`config.mk`:
```
export PLATFORM = asap7
export DESIGN_NAME = uart_rx_fifo
export DESIGN_NICKNAME = d
export VERILOG_FILES = /design/src/rtl/uart_rx_fifo.sv
export SDC_FILE = /design/constraint.sdc
export NUM_CORES = 1
export LEC_CHECK = 0
export BUFFER_PORTS_ARGS = -buffer_cell BUFx2_ASAP7_75t_R
export CORE_UTILIZATION = 55
export CORNER = BC
export DETAILED_ROUTE_END_ITERATION = 8
export PLACE_DENSITY = 0.7
export SLEW_MARGIN = 20
export SYNTH_ARGS = -nofsm -noshare
export SYNTH_HDL_FRONTEND = slang
export SYNTH_SLANG_ARGS = --single-unit
```
`constraint.sdc`:
```
# times in ps, capacitances in fF
create_clock -name clk -period 390 [get_ports clk]
set_input_delay 19.5 -clock clk [delete_from_list [all_inputs] [get_ports clk]]
set_output_delay 19.5 -clock clk [all_outputs]
set_load 2 [all_outputs]
```
`src/rtl/uart_rx_fifo.sv`:
```
`default_nettype none
// ============================================================================
// Module   : uart_rx_fifo
// Brief    : 8N1 UART receiver with mid-bit sampling, sticky error flags and
//            a first-word-fall-through byte FIFO.
// Revision : 1.0 - initial release
// ============================================================================
module uart_rx_fifo #(
    parameter int CLKS_PER_BIT = 16,
    parameter int FIFO_DEPTH   = 8,
    parameter int CNT_W        = 4
) (
    input  logic             clk,
    input  logic             rst_n,
    input  logic             rx,
    input  logic             rd_en,
    output logic [7:0]       rd_data,
    output logic             empty,
    output logic             full,
    output logic [CNT_W-1:0] count,
    output logic             frame_err,
    output logic             overrun,
    input  logic             clr_err
);

    localparam int CW = $clog2(CLKS_PER_BIT);
    localparam int PW = $clog2(FIFO_DEPTH);
    localparam logic [CW-1:0]    c_HALF  = CW'(CLKS_PER_BIT / 2 - 1);
    localparam logic [CW-1:0]    c_LAST  = CW'(CLKS_PER_BIT - 1);
    localparam logic [CNT_W-1:0] c_DEPTH = CNT_W'(FIFO_DEPTH);

    typedef enum logic [2:0] {
        S_IDLE  = 3'd0,
        S_START = 3'd1,
        S_DATA  = 3'd2,
        S_STOP  = 3'd3,
        S_BREAK = 3'd4
    } state_t;

    state_t            r_state;
    state_t            w_next;
    logic              r_rx_meta;
    logic              r_rx_s;
    logic [CW-1:0]     r_cnt;
    logic [2:0]        r_bit_idx;
    logic [7:0]        r_shift;
    logic [7:0]        r_mem [FIFO_DEPTH];
    logic [PW-1:0]     r_wr_ptr;
    logic [PW-1:0]     r_rd_ptr;
    logic [CNT_W-1:0]  r_count;
    logic              r_frame_err;
    logic              r_overrun;

    logic w_cnt_clr;
    logic w_shift;
    logic w_idx_clr;
    logic w_push;
    logic w_frame_set;
    logic w_pop;
    logic w_wr;
    logic w_overrun_set;

    always_ff @(posedge clk) begin
        if (!rst_n) begin
            r_rx_meta <= 1'b1;
            r_rx_s    <= 1'b1;
            r_state   <= S_IDLE;
        end else begin
            r_rx_meta <= rx;
            r_rx_s    <= r_rx_meta;
            r_state   <= w_next;
        end
    end

    always_comb begin
        w_next      = r_state;
        w_cnt_clr   = 1'b0;
        w_shift     = 1'b0;
        w_idx_clr   = 1'b0;
        w_push      = 1'b0;
        w_frame_set = 1'b0;
        unique case (r_state)
            S_IDLE: begin
                w_cnt_clr = 1'b1;
                if (!r_rx_s) w_next = S_START;
            end
            S_START: begin
                if (r_cnt == c_HALF) begin
                    w_cnt_clr = 1'b1;
                    w_idx_clr = 1'b1;
                    w_next    = r_rx_s ? S_IDLE : S_DATA;
                end
            end
            S_DATA: begin
                if (r_cnt == c_LAST) begin
                    w_cnt_clr = 1'b1;
                    w_shift   = 1'b1;
                    if (r_bit_idx == 3'd7) w_next = S_STOP;
                end
            end
            S_STOP: begin
                if (r_cnt == c_LAST) begin
                    w_cnt_clr = 1'b1;
                    if (r_rx_s) begin
                        w_push = 1'b1;
                        w_next = S_IDLE;
                    end else begin
                        w_frame_set = 1'b1;
                        w_next      = S_BREAK;
                    end
                end
            end
            S_BREAK: begin
                w_cnt_clr = 1'b1;
                if (r_rx_s) w_next = S_IDLE;
            end
            default: w_next = S_IDLE;
        endcase
    end

    always_ff @(posedge clk) begin
        if (!rst_n) begin
            r_cnt     <= '0;
            r_bit_idx <= '0;
            r_shift   <= '0;
        end else begin
            r_cnt <= w_cnt_clr ? '0 : r_cnt + CW'(1);
            if (w_idx_clr) r_bit_idx <= '0;
            else if (w_shift) r_bit_idx <= r_bit_idx + 3'd1;
            if (w_shift) r_shift <= {r_rx_s, r_shift[7:1]};
        end
    end

    // A push into a full FIFO still lands when the same cycle frees a slot.
    assign empty         = (r_count == '0);
    assign full          = (r_count == c_DEPTH);
    assign w_pop         = rd_en & ~empty;
    assign w_wr          = w_push & (~full | w_pop);
    assign w_overrun_set = w_push & full & ~w_pop;

    always_ff @(posedge clk) begin
        if (!rst_n) begin
            for (int i = 0; i < FIFO_DEPTH; i++) r_mem[i] <= '0;
            r_wr_ptr <= '0;
            r_rd_ptr <= '0;
            r_count  <= '0;
        end else begin
            if (w_wr) begin
                r_mem[r_wr_ptr] <= r_shift;
                r_wr_ptr        <= r_wr_ptr + PW'(1);
            end
            if (w_pop) r_rd_ptr <= r_rd_ptr + PW'(1);
            unique case ({w_wr, w_pop})
                2'b10:   r_count <= r_count + CNT_W'(1);
                2'b01:   r_count <= r_count - CNT_W'(1);
                default: r_count <= r_count;
            endcase
        end
    end

    // Set beats clear so an event coinciding with clr_err is never lost.
    always_ff @(posedge clk) begin
        if (!rst_n) begin
            r_frame_err <= 1'b0;
            r_overrun   <= 1'b0;
        end else begin
            r_frame_err <= (r_frame_err & ~clr_err) | w_frame_set;
            r_overrun   <= (r_overrun & ~clr_err) | w_overrun_set;
        end
    end

    assign rd_data   = r_mem[r_rd_ptr];
    assign count     = r_count;
    assign frame_err = r_frame_err;
    assign overrun   = r_overrun;

endmodule
`default_nettype wire

```
==> results.tsv, run 1 <==
stage	metric	value	unit
pwr	Leak Pwr	47.3	nW
detailed_routing	via count	4708	
place	DP Wirelength	852	um
pwr	P_int	0.000583	W
critical_path	Largest stage delay, worst path	106	ps
cts	CTS tree	done	
yosys	Yosys cell types	32	
critical_path	Setup crit start kind	flip-flop	
cts	CTS Buf Count	9	
yosys	Commonest cells post-synth	DFFHQNx1, OR3x1, INVx1, OAI21x1, NAND2x1	
yosys	Main synth FF type	DFFHQNx1	
place	routability cong.	0.542	
critical_path	critical path's slowest cell	DFFHQNx1	
timing	relative slew slack	48.4	%
critical_path	Worst setup EP type	primary output	
cells_and_area	fraction of layout cells with a size suffix above 1	25.5	%
detailed_routing	DRC viols	0	
global_route	first-pass GRT wire length	2070	um
place	Post-Place Setup Slack	108	ps
cells_and_area	Synth-to-Final Area Change	5.31	%
critical_path	Cell Chain, Critical Path	BUFx3 > NAND2x1 > OA211x2 > OR3x1 > OA21x2 > BUFx2	
detailed_routing	Starting DRT DRC Count	93	
yosys	area leader, netlist	DFFHQNx1	
timing	Slew Viols, Final	0	
cts	# clock sinks	99	
floorplanning	Die Area	175	um2
cts	CTS max path bufs	2	
detailed_routing	antenna-violating nets left	0	
yosys	largest cells by area after synthesis	DFFHQNx1, OAI21x1, OR3x1, NAND2x1, OA211x2	
yosys	simple-gate share of the synthesized area	24.8	%
yosys	adder-cell share of the synthesized area	0.295	%
detailed_routing	Wirelength per Cell	2.04	um
pwr	Psw	0.000206	W
pwr	VDD IR max	6580	uV
yosys	syn nets	546	
floorplanning	Initial Utilization	55.9	%
timing	period utilization	77.0	%
pwr	Comb power frac	14.9	%
pwr	sw frac	26.1	%
detailed_routing	Routed WL	1280	um
timing	final setup margin	89.8	ps
pwr	power after layout	0.000789	W
timing	Setup TNS	0	ps
yosys	Syn Area/Cell	0.128	um2
global_route	total track usage	9.13	%
critical_path	CP arrival	281	ps
timing	final hold violation count	0	
cts	Clock Latency Late Sink	50	ps
yosys	post-synthesis xor/xnor area fraction	1.85	%
job	max-cap violation count	0	
detailed_routing	Via density	7.51	
pwr	Clock power frac	33.2	%
global_route	largest net degree at the start of global routing	55	
critical_path	worst-path maximum fanout	27	
floorplanning	die width	13.2	um
global_route	vias in the first global route	4206	
yosys	asr flop ratio synth	0	%
floorplanning	die height	13.2	um
cells_and_area	ANT cells	0	
pwr	Seq pwr share	51.9	%
yosys	Mapped Area	69.2	um2
yosys	Ys Warns	1	
critical_path	Crit Path Class	reg -> out	
yosys	area share of the largest cell type after synthesis	41.7	%
cts	postcts setup bufs	0	
detailed_routing	Initial DRT Pass Iterations	4	
critical_path	CP top delay family	flip-flops	
yosys	Synth Instances	540	
timing	Setup-failing EPs final	0	
timing	Worst-Margin Slew	165	ps
yosys	count leader, synth	DFFHQNx1	
place	number of I/O port buffers	20	
yosys	main combinational cell family by area after synthesis	simple AND/OR/NAND/NOR gates	
cts	Reg clk slew, reported paths	21	ps
run_status	status	finished clean	
floorplanning	Rows	41	
timing	crit path time final	300	ps
yosys	compound-cell area share of the yosys netlist	23.1	%
timing	Max Clock Freq	3330	MHz
yosys	Seq/Total Area, Yosys	41.7	%
cells_and_area	Net count, final	547	
cts	Clock Tree Root	BUFx4	
floorplanning	# IOs	21	
critical_path	Critical Path RT	371	ps
hold_path	Worst Hold Class	in -> reg	
yosys	Yosys reg bits	99	
floorplanning	Core ar.	124	um2
critical_path	WP buf/inv	2	
global_route	total grt overflow	0	
pwr	PwrDens	10800	nW/um2
timing	RSZ-0062 raised after global routing	false	
cts	depth of the CTS H-tree	3	
timing	Final Skew	3.46	ps
power by group through the flow:
stage               logic (W)  clock network, W  registers [W]
floorplan            0.000112                 0       0.000417
global placement     0.000115                 0       0.000425
detailed placement   0.000116                 0       0.000425
CTS                  0.000118          0.000265       0.000410
global route         0.000124          0.000273       0.000411
finish               0.000118          0.000262       0.000410
flip-flops by register name (all words and copies together), names as in the netlist, named ones only:
signal     count
r_mem         64
r_shift        8
count          4
r_cnt          4
r_bit_idx      3
r_rd_ptr       3
r_state        3
r_wr_ptr       3
frame_err      1
overrun        1
r_rx_meta      1
r_rx_s         1
placed cells by master, fill, tap and decap left out, types with 8 or more instances in the layout:
cell	count
OAI21x1	52
AO21x2	8
NOR2x1	9
AND3x1	21
BUFx4	9
AO21x1	11
AND2x2	19
OA211x2	33
AO32x1	9
OR3x1	65
BUFx2	25
OA21x2	23
INVx1	62
NAND2x1	47
DFFHQNx1	99
AND4x1	10
final timing paths:
kind	cells past startpoint	to	slack [ps]	start
hold reg to reg	1	r_rx_s	31	r_rx_meta
setup / recovery	6	rd_data[2]	90	flip-flop
hold / removal	4	r_rx_meta	5	rx
setup reg to reg	9	count[2]	101	r_cnt[0]
repair_timing:
item / 4_1_cts / 5_1_grt
resized for setup: 0 / 0
hold buffers: 5 / 0
endpoints found under the hold margin: 4 / 0
metal layers:
layer / wire length, um / GRT usage, % / up-vias
M1: - / - / 1861
M2: 520 / 21.9 / 2600
M3: 639 / 18.0 / 233
M4: 106 / 3.07 / 14
M5: 14 / 1.64 / 0
M6: 0 / 0 / 0
M7: 0 / 0 / -
worst reg2reg max path: stages, from the launching register on:
cell and delay [ps]:
DFFHQNx1 57, OR4x1 39, OR5x1 53, NAND2x1 30
INVx1 15, FAx1 22, INVx1 9, OR3x1 24
AO21x1 20, AOI21x1 8
per-stage QoR:
| stage | hold slack, ps | cells | util, % | area, um2 |
|---|---|---|---|---|
| after floorplan | 24.1 | 540 | - | 69.2 |
| after global placement | 31.0 | 607 | 56.9 | 70.4 |
| after detailed placement | 31.1 | 607 | 56.9 | 70.4 |
| after CTS | 3.75 | 627 | 58.9 | 72.9 |
| after global routing | 2.64 | 627 | 58.9 | 72.9 |
| final | 5.49 | 627 | 58.9 | 72.9 |
cell families after synthesis:
group,after synthesis
buffers and inverters,101
and+or+nand+nor,189
AOI/OAI and AO/OA,142
xor gates and xnor gates,8
adders and majority gates,1
DFF,99
cell type report:
cell class | count | area, um2
Timing Repair Buffer | 29 | 2.17
Clock inverter | 2 | 0.146
Sequential cell | 99 | 28.9
Multi-Input combinational cell | 340 | 34.6
Fill cell | 641 | 50.9
Inverter | 62 | 2.71
Clock buffer | 13 | 1.94
Tap cell | 82 | 2.39
(Power assumes the default switching activity.)
==> run 2, diff against run 1 <==
PLACE_DENSITY = 0.73   (was 0.7)
clock period = 275 ps   (was 390 ps; I/O delays follow)
==> run 2 against run 1 <==
Against the previous run: count of clock-buffer cells in the layout increased by 1; first-iteration DRC count increased by 45%; sequential share of layout area decreased by 0.26 points; utilization increased by 0.39 points; register-to-register slack got worse by 73 ps; setup slack got worse by 71 ps; largest cell class unchanged; non-clock buffer count increased by 6; routed wire length increased by 1.2%; worst hold slack got worse by 3.4 ps; combinational power increased by 56%; critical path depth decreased by 1.
==> results.tsv, run 2 (same netlist as run 1, synthesis figures left out) <==
stage	metric	value	unit	change
place	routability cong.	0.552		+1.9%
detailed_routing	WL M2	511	um	-1.7%
place	DP Wirelength	865	um	+1.6%
cts	# clock sinks	99		unchanged
critical_path	critical path's slowest cell	OA211x2		
global_route	M3 GRT Util	18.9	%	+0.82 points
pwr	VDD IR max	10100	uV	+54%
timing	period utilization	93.3	%	
timing	final hold violation count	0		unchanged
timing	Max Clock Freq	3900	MHz	
detailed_routing	antenna-violating nets left	0		unchanged
place	number of I/O port buffers	20		unchanged
global_route	vias in the first global route	4218		+0.29%
cts	Clock Tree Root	BUFx4		
critical_path	Worst setup EP type	primary output		
detailed_routing	M4 wire len	112	um	+5.7%
critical_path	CP arrival	243	ps	-38 ps
critical_path	Critical Path RT	261	ps	-109 ps
timing	Setup-failing EPs final	0		unchanged
detailed_routing	M3 Wirelength	658	um	+3.0%
detailed_routing	Initial DRT Pass Iterations	4		unchanged
global_route	global-route M2 utilization	20.6	%	-1.3 points
place	Post-Place Cell Area	70.9	um2	+0.62%
critical_path	Largest stage delay, worst path	52	ps	-53 ps
detailed_routing	via count	4787		+1.7%
job	max-cap violation count	0		unchanged
timing	hold_ws	2.11	ps	-3.38 ps
detailed_routing	Via density	7.55		+0.56%
global_route	total track usage	9.08	%	-0.047 points
hold_path	Worst Hold Class	in -> reg		
pwr	Leak Pwr	48.0	nW	+1.4%
cts	CTS tree	done		
cells_and_area	most frequent cells in the layout	DFFHQNx1, OR3x1, INVx1		
detailed_routing	Wirelength per Cell	2.04	um	about the same
global_route	first-pass GRT wire length	2050	um	-0.82%
cells_and_area	Largest register FFs	64		unchanged
cells_and_area	ANT cells	0		unchanged
floorplanning	# IOs	21		unchanged
cts	postcts setup bufs	0		unchanged
floorplanning	Initial Utilization	55.9	%	unchanged
timing	Worst-Margin Slew	106	ps	-58.7 ps
cells_and_area	Design Area, Final	73.4	um2	+0.66%
cells_and_area	Top Registers	r_mem (64), r_shift (8)		
cells_and_area	Net count, final	553		+1.1%
cells_and_area	most common cell after layout, fill and taps aside	DFFHQNx1		
cells_and_area	Top reg by flops	r_mem		
timing	crit path time final	257	ps	
floorplanning	die width	13.2	um	unchanged
critical_path	Crit Path Class	reg -> out		
timing	RSZ-0062 raised after global routing	false		
floorplanning	die height	13.2	um	unchanged
detailed_routing	Routed WL	1300	um	+1.2%
cells_and_area	Fillers	645		+0.62%
global_route	total grt overflow	0		unchanged
cells_and_area	Synth-to-Final Area Change	6.00	%	
floorplanning	Die Area	175	um2	unchanged
timing	Final Skew	3.96	ps	+0.500 ps
timing	Slew Viols, Final	0		unchanged
floorplanning	Rows	41		unchanged
run_status	status	finished clean		
floorplanning	Core ar.	124	um2	unchanged
global_route	gr busiest metal	M2		
detailed_routing	Starting DRT DRC Count	135		+45%
critical_path	Cell Chain, Critical Path	BUFx3 > OA211x2 > AO21x1 > OA21x2 > BUFx2		
cts	depth of the CTS H-tree	3		unchanged
cells_and_area	fraction of layout cells with a size suffix above 1	26.6	%	+1.1 points
critical_path	CP top delay family	compound AO/OA/AOI/OAI gates		
cts	Clock Latency Late Sink	50	ps	about the same
detailed_routing	DRC viols	0		unchanged
timing	relative slew slack	66.8	%	+18 points
cts	CTS Buf Count	9		unchanged
pwr	PwrDens	15200	nW/um2	+40%
cts	CTS max path bufs	2		unchanged
global_route	M4 Use GR	3.19	%	+0.11 points
timing	Setup TNS	0	ps	unchanged
critical_path	WP buf/inv	2		unchanged
cts	Reg clk slew, reported paths	22	ps	about the same
critical_path	worst-path maximum fanout	41		+52%
global_route	largest net degree at the start of global routing	45		-18%
critical_path	Setup crit start kind	flip-flop		
run 2: cell types whose count changed in the layout (fill, tap and decap cells not counted), sizes merged:
cell / delta
BUF: +7
run 2: area by class of cell:
class	count	area, um2	share of cell area (%)
sequential	99	28.9	39.4
clock buffer	14	1.90	2.58
clock inverter	2	0.146	0.199
inverter	62	2.73	3.72
multi-input combinational	340	34.6	47.2
tap	82	2.39	3.26
timing repair buffer	35	2.68	3.66
run 2: path summary, 6_finish.rpt:
check	depth (start not counted)	to	start	slack [ps]
max	5	rd_data[0]	flip-flop	18
min	5	overrun	clr_err	2
max reg2reg	5	r_mem[2][1]	r_state[1]	28
min reg2reg	1	r_rx_s	r_rx_meta	29
run 2: per-stage QoR:
| step | cells | setup WS [ps] | utilization, % | power, W |
|---|---|---|---|---|
| 2_1_floorplan | 540 | 17.3 | - | 0.000750 |
| 3_3_place_gp | 612 | 38.5 | 57.3 | 0.000769 |
| 3_5_place_dp | 612 | 36.7 | 57.3 | 0.000771 |
| 4_1_cts | 634 | 3.91 | 59.3 | 0.00111 |
| 5_1_grt | 634 | 11.0 | 59.3 | 0.00114 |
| 6_report | 634 | 18.5 | 59.3 | 0.00111 |
run 2: worst min-delay path: stages:
cell	delay [ps]
BUFx2	10
BUFx2	11
BUFx2	13
OAI22x1	5
AND2x2	13
run 2: routing by layer:
metal	vias up	part of all wire, %
M7	-	0
M6	0	0
M5	0	1.0
M4	15	8.6
M3	282	51
M2	2616	39
M1	1874	-
run 2: timing repair:
| action | in CTS | in global routing |
|---|---|---|
| gates resized for setup | 0 | 1 |
| hold endpoints to repair | 4 | 0 |
| setup endpoints to repair | 0 | 8 |
| hold buffers | 6 | 0 |
run 2: where the power goes:
| part | leakage (nW) | total, W | switching, W | internal [W] |
|---|---|---|---|---|
| combinational | 30.0 | 0.000184 | 0.0000994 | 0.0000842 |
| clock | 1.69 | 0.000361 | 0.000184 | 0.000177 |
| sequential | 16.3 | 0.000569 | 0.0000119 | 0.000557 |
==> run 3, diff against run 2 <==
CELL_PAD_IN_SITES_DETAIL_PLACEMENT = 1   (was default)
CELL_PAD_IN_SITES_GLOBAL_PLACEMENT = 2   (was default)
CORE_UTILIZATION = 37   (was 55)
CTS_CLUSTER_DIAMETER = 15   (was default)
==> run 3 against run 2 <==
Against the previous run: global-route usage decreased by 1.5 points; clock power fell by 9.4%; routed wire length is 14% higher; largest cell class unchanged; highest routed layer unchanged.
==> results.tsv, run 3 (same netlist as run 1, synthesis figures left out) <==
stage	metric	value	unit	change
run_status	status	finished clean		
timing	Final Skew	3.74	ps	-0.221 ps
pwr	Clock power frac	30.3	%	-2.1 points
floorplanning	Core ar.	184	um2	+48%
global_route	total grt overflow	0		unchanged
cells_and_area	Top Registers	r_mem (64), r_shift (8)		
critical_path	Critical Path RT	261	ps	about the same
cells_and_area	Largest register FFs	64		unchanged
floorplanning	Die Area	246	um2	+41%
floorplanning	Rows	50		+22%
cts	Clock Tree Root	BUFx4		
cts	# clock sinks	99		unchanged
timing	Slew Viols, Final	0		unchanged
global_route	first-pass GRT wire length	2330	um	+13%
detailed_routing	via count	4746		-0.86%
critical_path	reg-to-reg startpoint	r_state[1]		
timing	relative slew slack	71.0	%	+4.2 points
critical_path	Cell Chain, Critical Path	BUFx3 > NAND2x1 > OA211x2 > AO21x1 > OA21x2 > BUFx2		
critical_path	CP arrival	238	ps	-4 ps
hold_path	Worst Hold Class	in -> reg		
pwr	VDD IR max	4510	uV	-55%
floorplanning	die height	15.7	um	+19%
detailed_routing	Initial DRT Pass Iterations	4		unchanged
cts	CTS Buf Count	9		unchanged
cells_and_area	most common cell after layout, fill and taps aside	DFFHQNx1		
critical_path	Largest stage delay, worst path	63	ps	+11 ps
timing	final setup margin	22.9	ps	+4.41 ps
critical_path	R2R cell count	5		unchanged
hold_path	min-delay src	clr_err		
critical_path	critical path's slowest cell	DFFHQNx1		
cells_and_area	fin util	40.2	%	-19 points
cts	Clock Latency Late Sink	50	ps	about the same
cells_and_area	Fillers	1124		+74%
timing	RSZ-0062 raised after global routing	false		
global_route	total track usage	7.54	%	-1.5 points
place	DP Wirelength	1030	um	+19%
floorplanning	# IOs	21		unchanged
timing	Max Clock Freq	3970	MHz	+1.7%
timing	Worst-Margin Slew	92.8	ps	-13.5 ps
detailed_routing	Routed WL	1470	um	+14%
critical_path	WP buf/inv	2		unchanged
place	Post-Place Setup Slack	34.8	ps	-1.85 ps
critical_path	worst-path maximum fanout	18		-56%
cells_and_area	most frequent cells in the layout	DFFHQNx1, OR3x1, INVx1		
timing	period utilization	91.7	%	-1.6 points
cts	depth of the CTS H-tree	3		unchanged
pwr	P_int	0.000787	W	-3.8%
timing	final hold violation count	0		unchanged
pwr	Psw	0.000291	W	-1.5%
cts	Reg clk slew, reported paths	20	ps	-2 ps
floorplanning	Initial Utilization	37.7	%	-18 points
pwr	Comb power frac	16.5	%	about the same
detailed_routing	antenna-violating nets left	0		unchanged
job	max-cap violation count	0		unchanged
cells_and_area	Synth-to-Final Area Change	6.59	%	
global_route	vias in the first global route	4588		+8.8%
detailed_routing	DRC viols	0		unchanged
pwr	Seq pwr share	53.2	%	+2.1 points
critical_path	Worst setup EP type	primary output		
cts	CTS max path bufs	2		unchanged
global_route	largest net degree at the start of global routing	45		unchanged
critical_path	CP top delay family	flip-flops		
detailed_routing	Starting DRT DRC Count	103		-24%
place	routability cong.	0.532		-3.6%
pwr	Leak Pwr	48.2	nW	+0.35%
critical_path	Setup crit start kind	flip-flop		
cells_and_area	fraction of layout cells with a size suffix above 1	26.6	%	unchanged
floorplanning	die width	15.7	um	+19%
critical_path	R2R Setup Slk	27	ps	-2 ps
detailed_routing	Via density	7.28		-3.6%
critical_path	Crit Path Class	reg -> out		
cells_and_area	Top reg by flops	r_mem		
hold_path	hold path cells	5		unchanged
critical_path	Reg2Reg Capture Point	r_mem[6][6]		
timing	Setup TNS	0	ps	unchanged
timing	Setup-failing EPs final	0		unchanged
hold_path	WHS Endpoint	overrun		
cells_and_area	Net count, final	555		+0.36%
place	Post-Place Cell Area	71.6	um2	+1.1%
pwr	sw frac	27.0	%	+0.46 points
cells_and_area	ANT cells	0		unchanged
place	number of I/O port buffers	20		unchanged
timing	crit path time final	252	ps	-4.41 ps
pwr	PwrDens	14600	nW/um2	-3.7%
cells_and_area	Design Area, Final	73.8	um2	+0.56%
cts	CTS tree	done		
detailed_routing	Wirelength per Cell	2.26	um	+10%
cts	postcts setup bufs	0		unchanged
-- run 3: worst max-delay path by stage --
stage	to	cells past startpoint	slack (ps)	start
after floorplan	count[2]	11	17	r_cnt[1]
after global placement	count[2]	9	36	r_cnt[3]
after detailed placement	r_mem[3][6]	5	35	r_state[1]
after CTS	rd_data[3]	6	4	flip-flop
after global routing	rd_data[7]	6	12	flip-flop
final	rd_data[7]	6	23	flip-flop
-- run 3: final cells by class --
cell class                      instances  area, um2  share of cell area (%)
Timing Repair Buffer                   37       2.92                    3.95
Tap cell                              100       2.92                    3.95
Clock buffer                           13       1.62                    2.19
Clock inverter                          1     0.0729                  0.0988
Sequential cell                        99       28.9                    39.2
Inverter                               62       2.71                    3.68
Multi-Input combinational cell        340       34.6                    47.0
-- run 3: layer usage --
layer | share of wire (%) | GRT usage, % | vias to the layer above | wire, um
M6 | 0 | 0 | 0 | 0
M3 | 52 | 15.9 | 141 | 762
M4 | 4.5 | 1.94 | 15 | 66
M2 | 42 | 16.9 | 2714 | 623
M1 | - | - | 1876 | -
M7 | 0 | 0 | - | 0
M5 | 1.2 | 1.70 | 0 | 18
-- run 3: power groups by stage --
stage	clock network, W	registers (W)	logic [W]
CTS	0.000332	0.000574	0.000180
detailed placement	0	0.000596	0.000177
floorplan	0	0.000591	0.000159
finish	0.000327	0.000574	0.000178
global route	0.000347	0.000575	0.000188
global placement	0	0.000595	0.000176
-- run 3: what timing repair did --
action,in CTS,in global routing
hold buffers,6,0
gates resized for setup,0,1
setup endpoints to repair,0,5
endpoints found under the hold margin,4,0
-- run 3: worst min-delay path, cell delays in order --
cell,delay (ps)
BUFx2,10
BUFx2,12
BUFx2,13
OAI22x1,5
AND2x2,13
-- run 3: through the flow --
step	hold WS, ps	cells	total power [W]
after floorplan	18.3	540	0.000750
after global placement	30.2	632	0.000771
after detailed placement	30.3	632	0.000774
after CTS	1.37	652	0.00109
after global routing	0.793	652	0.00111
final	4.54	652	0.00108
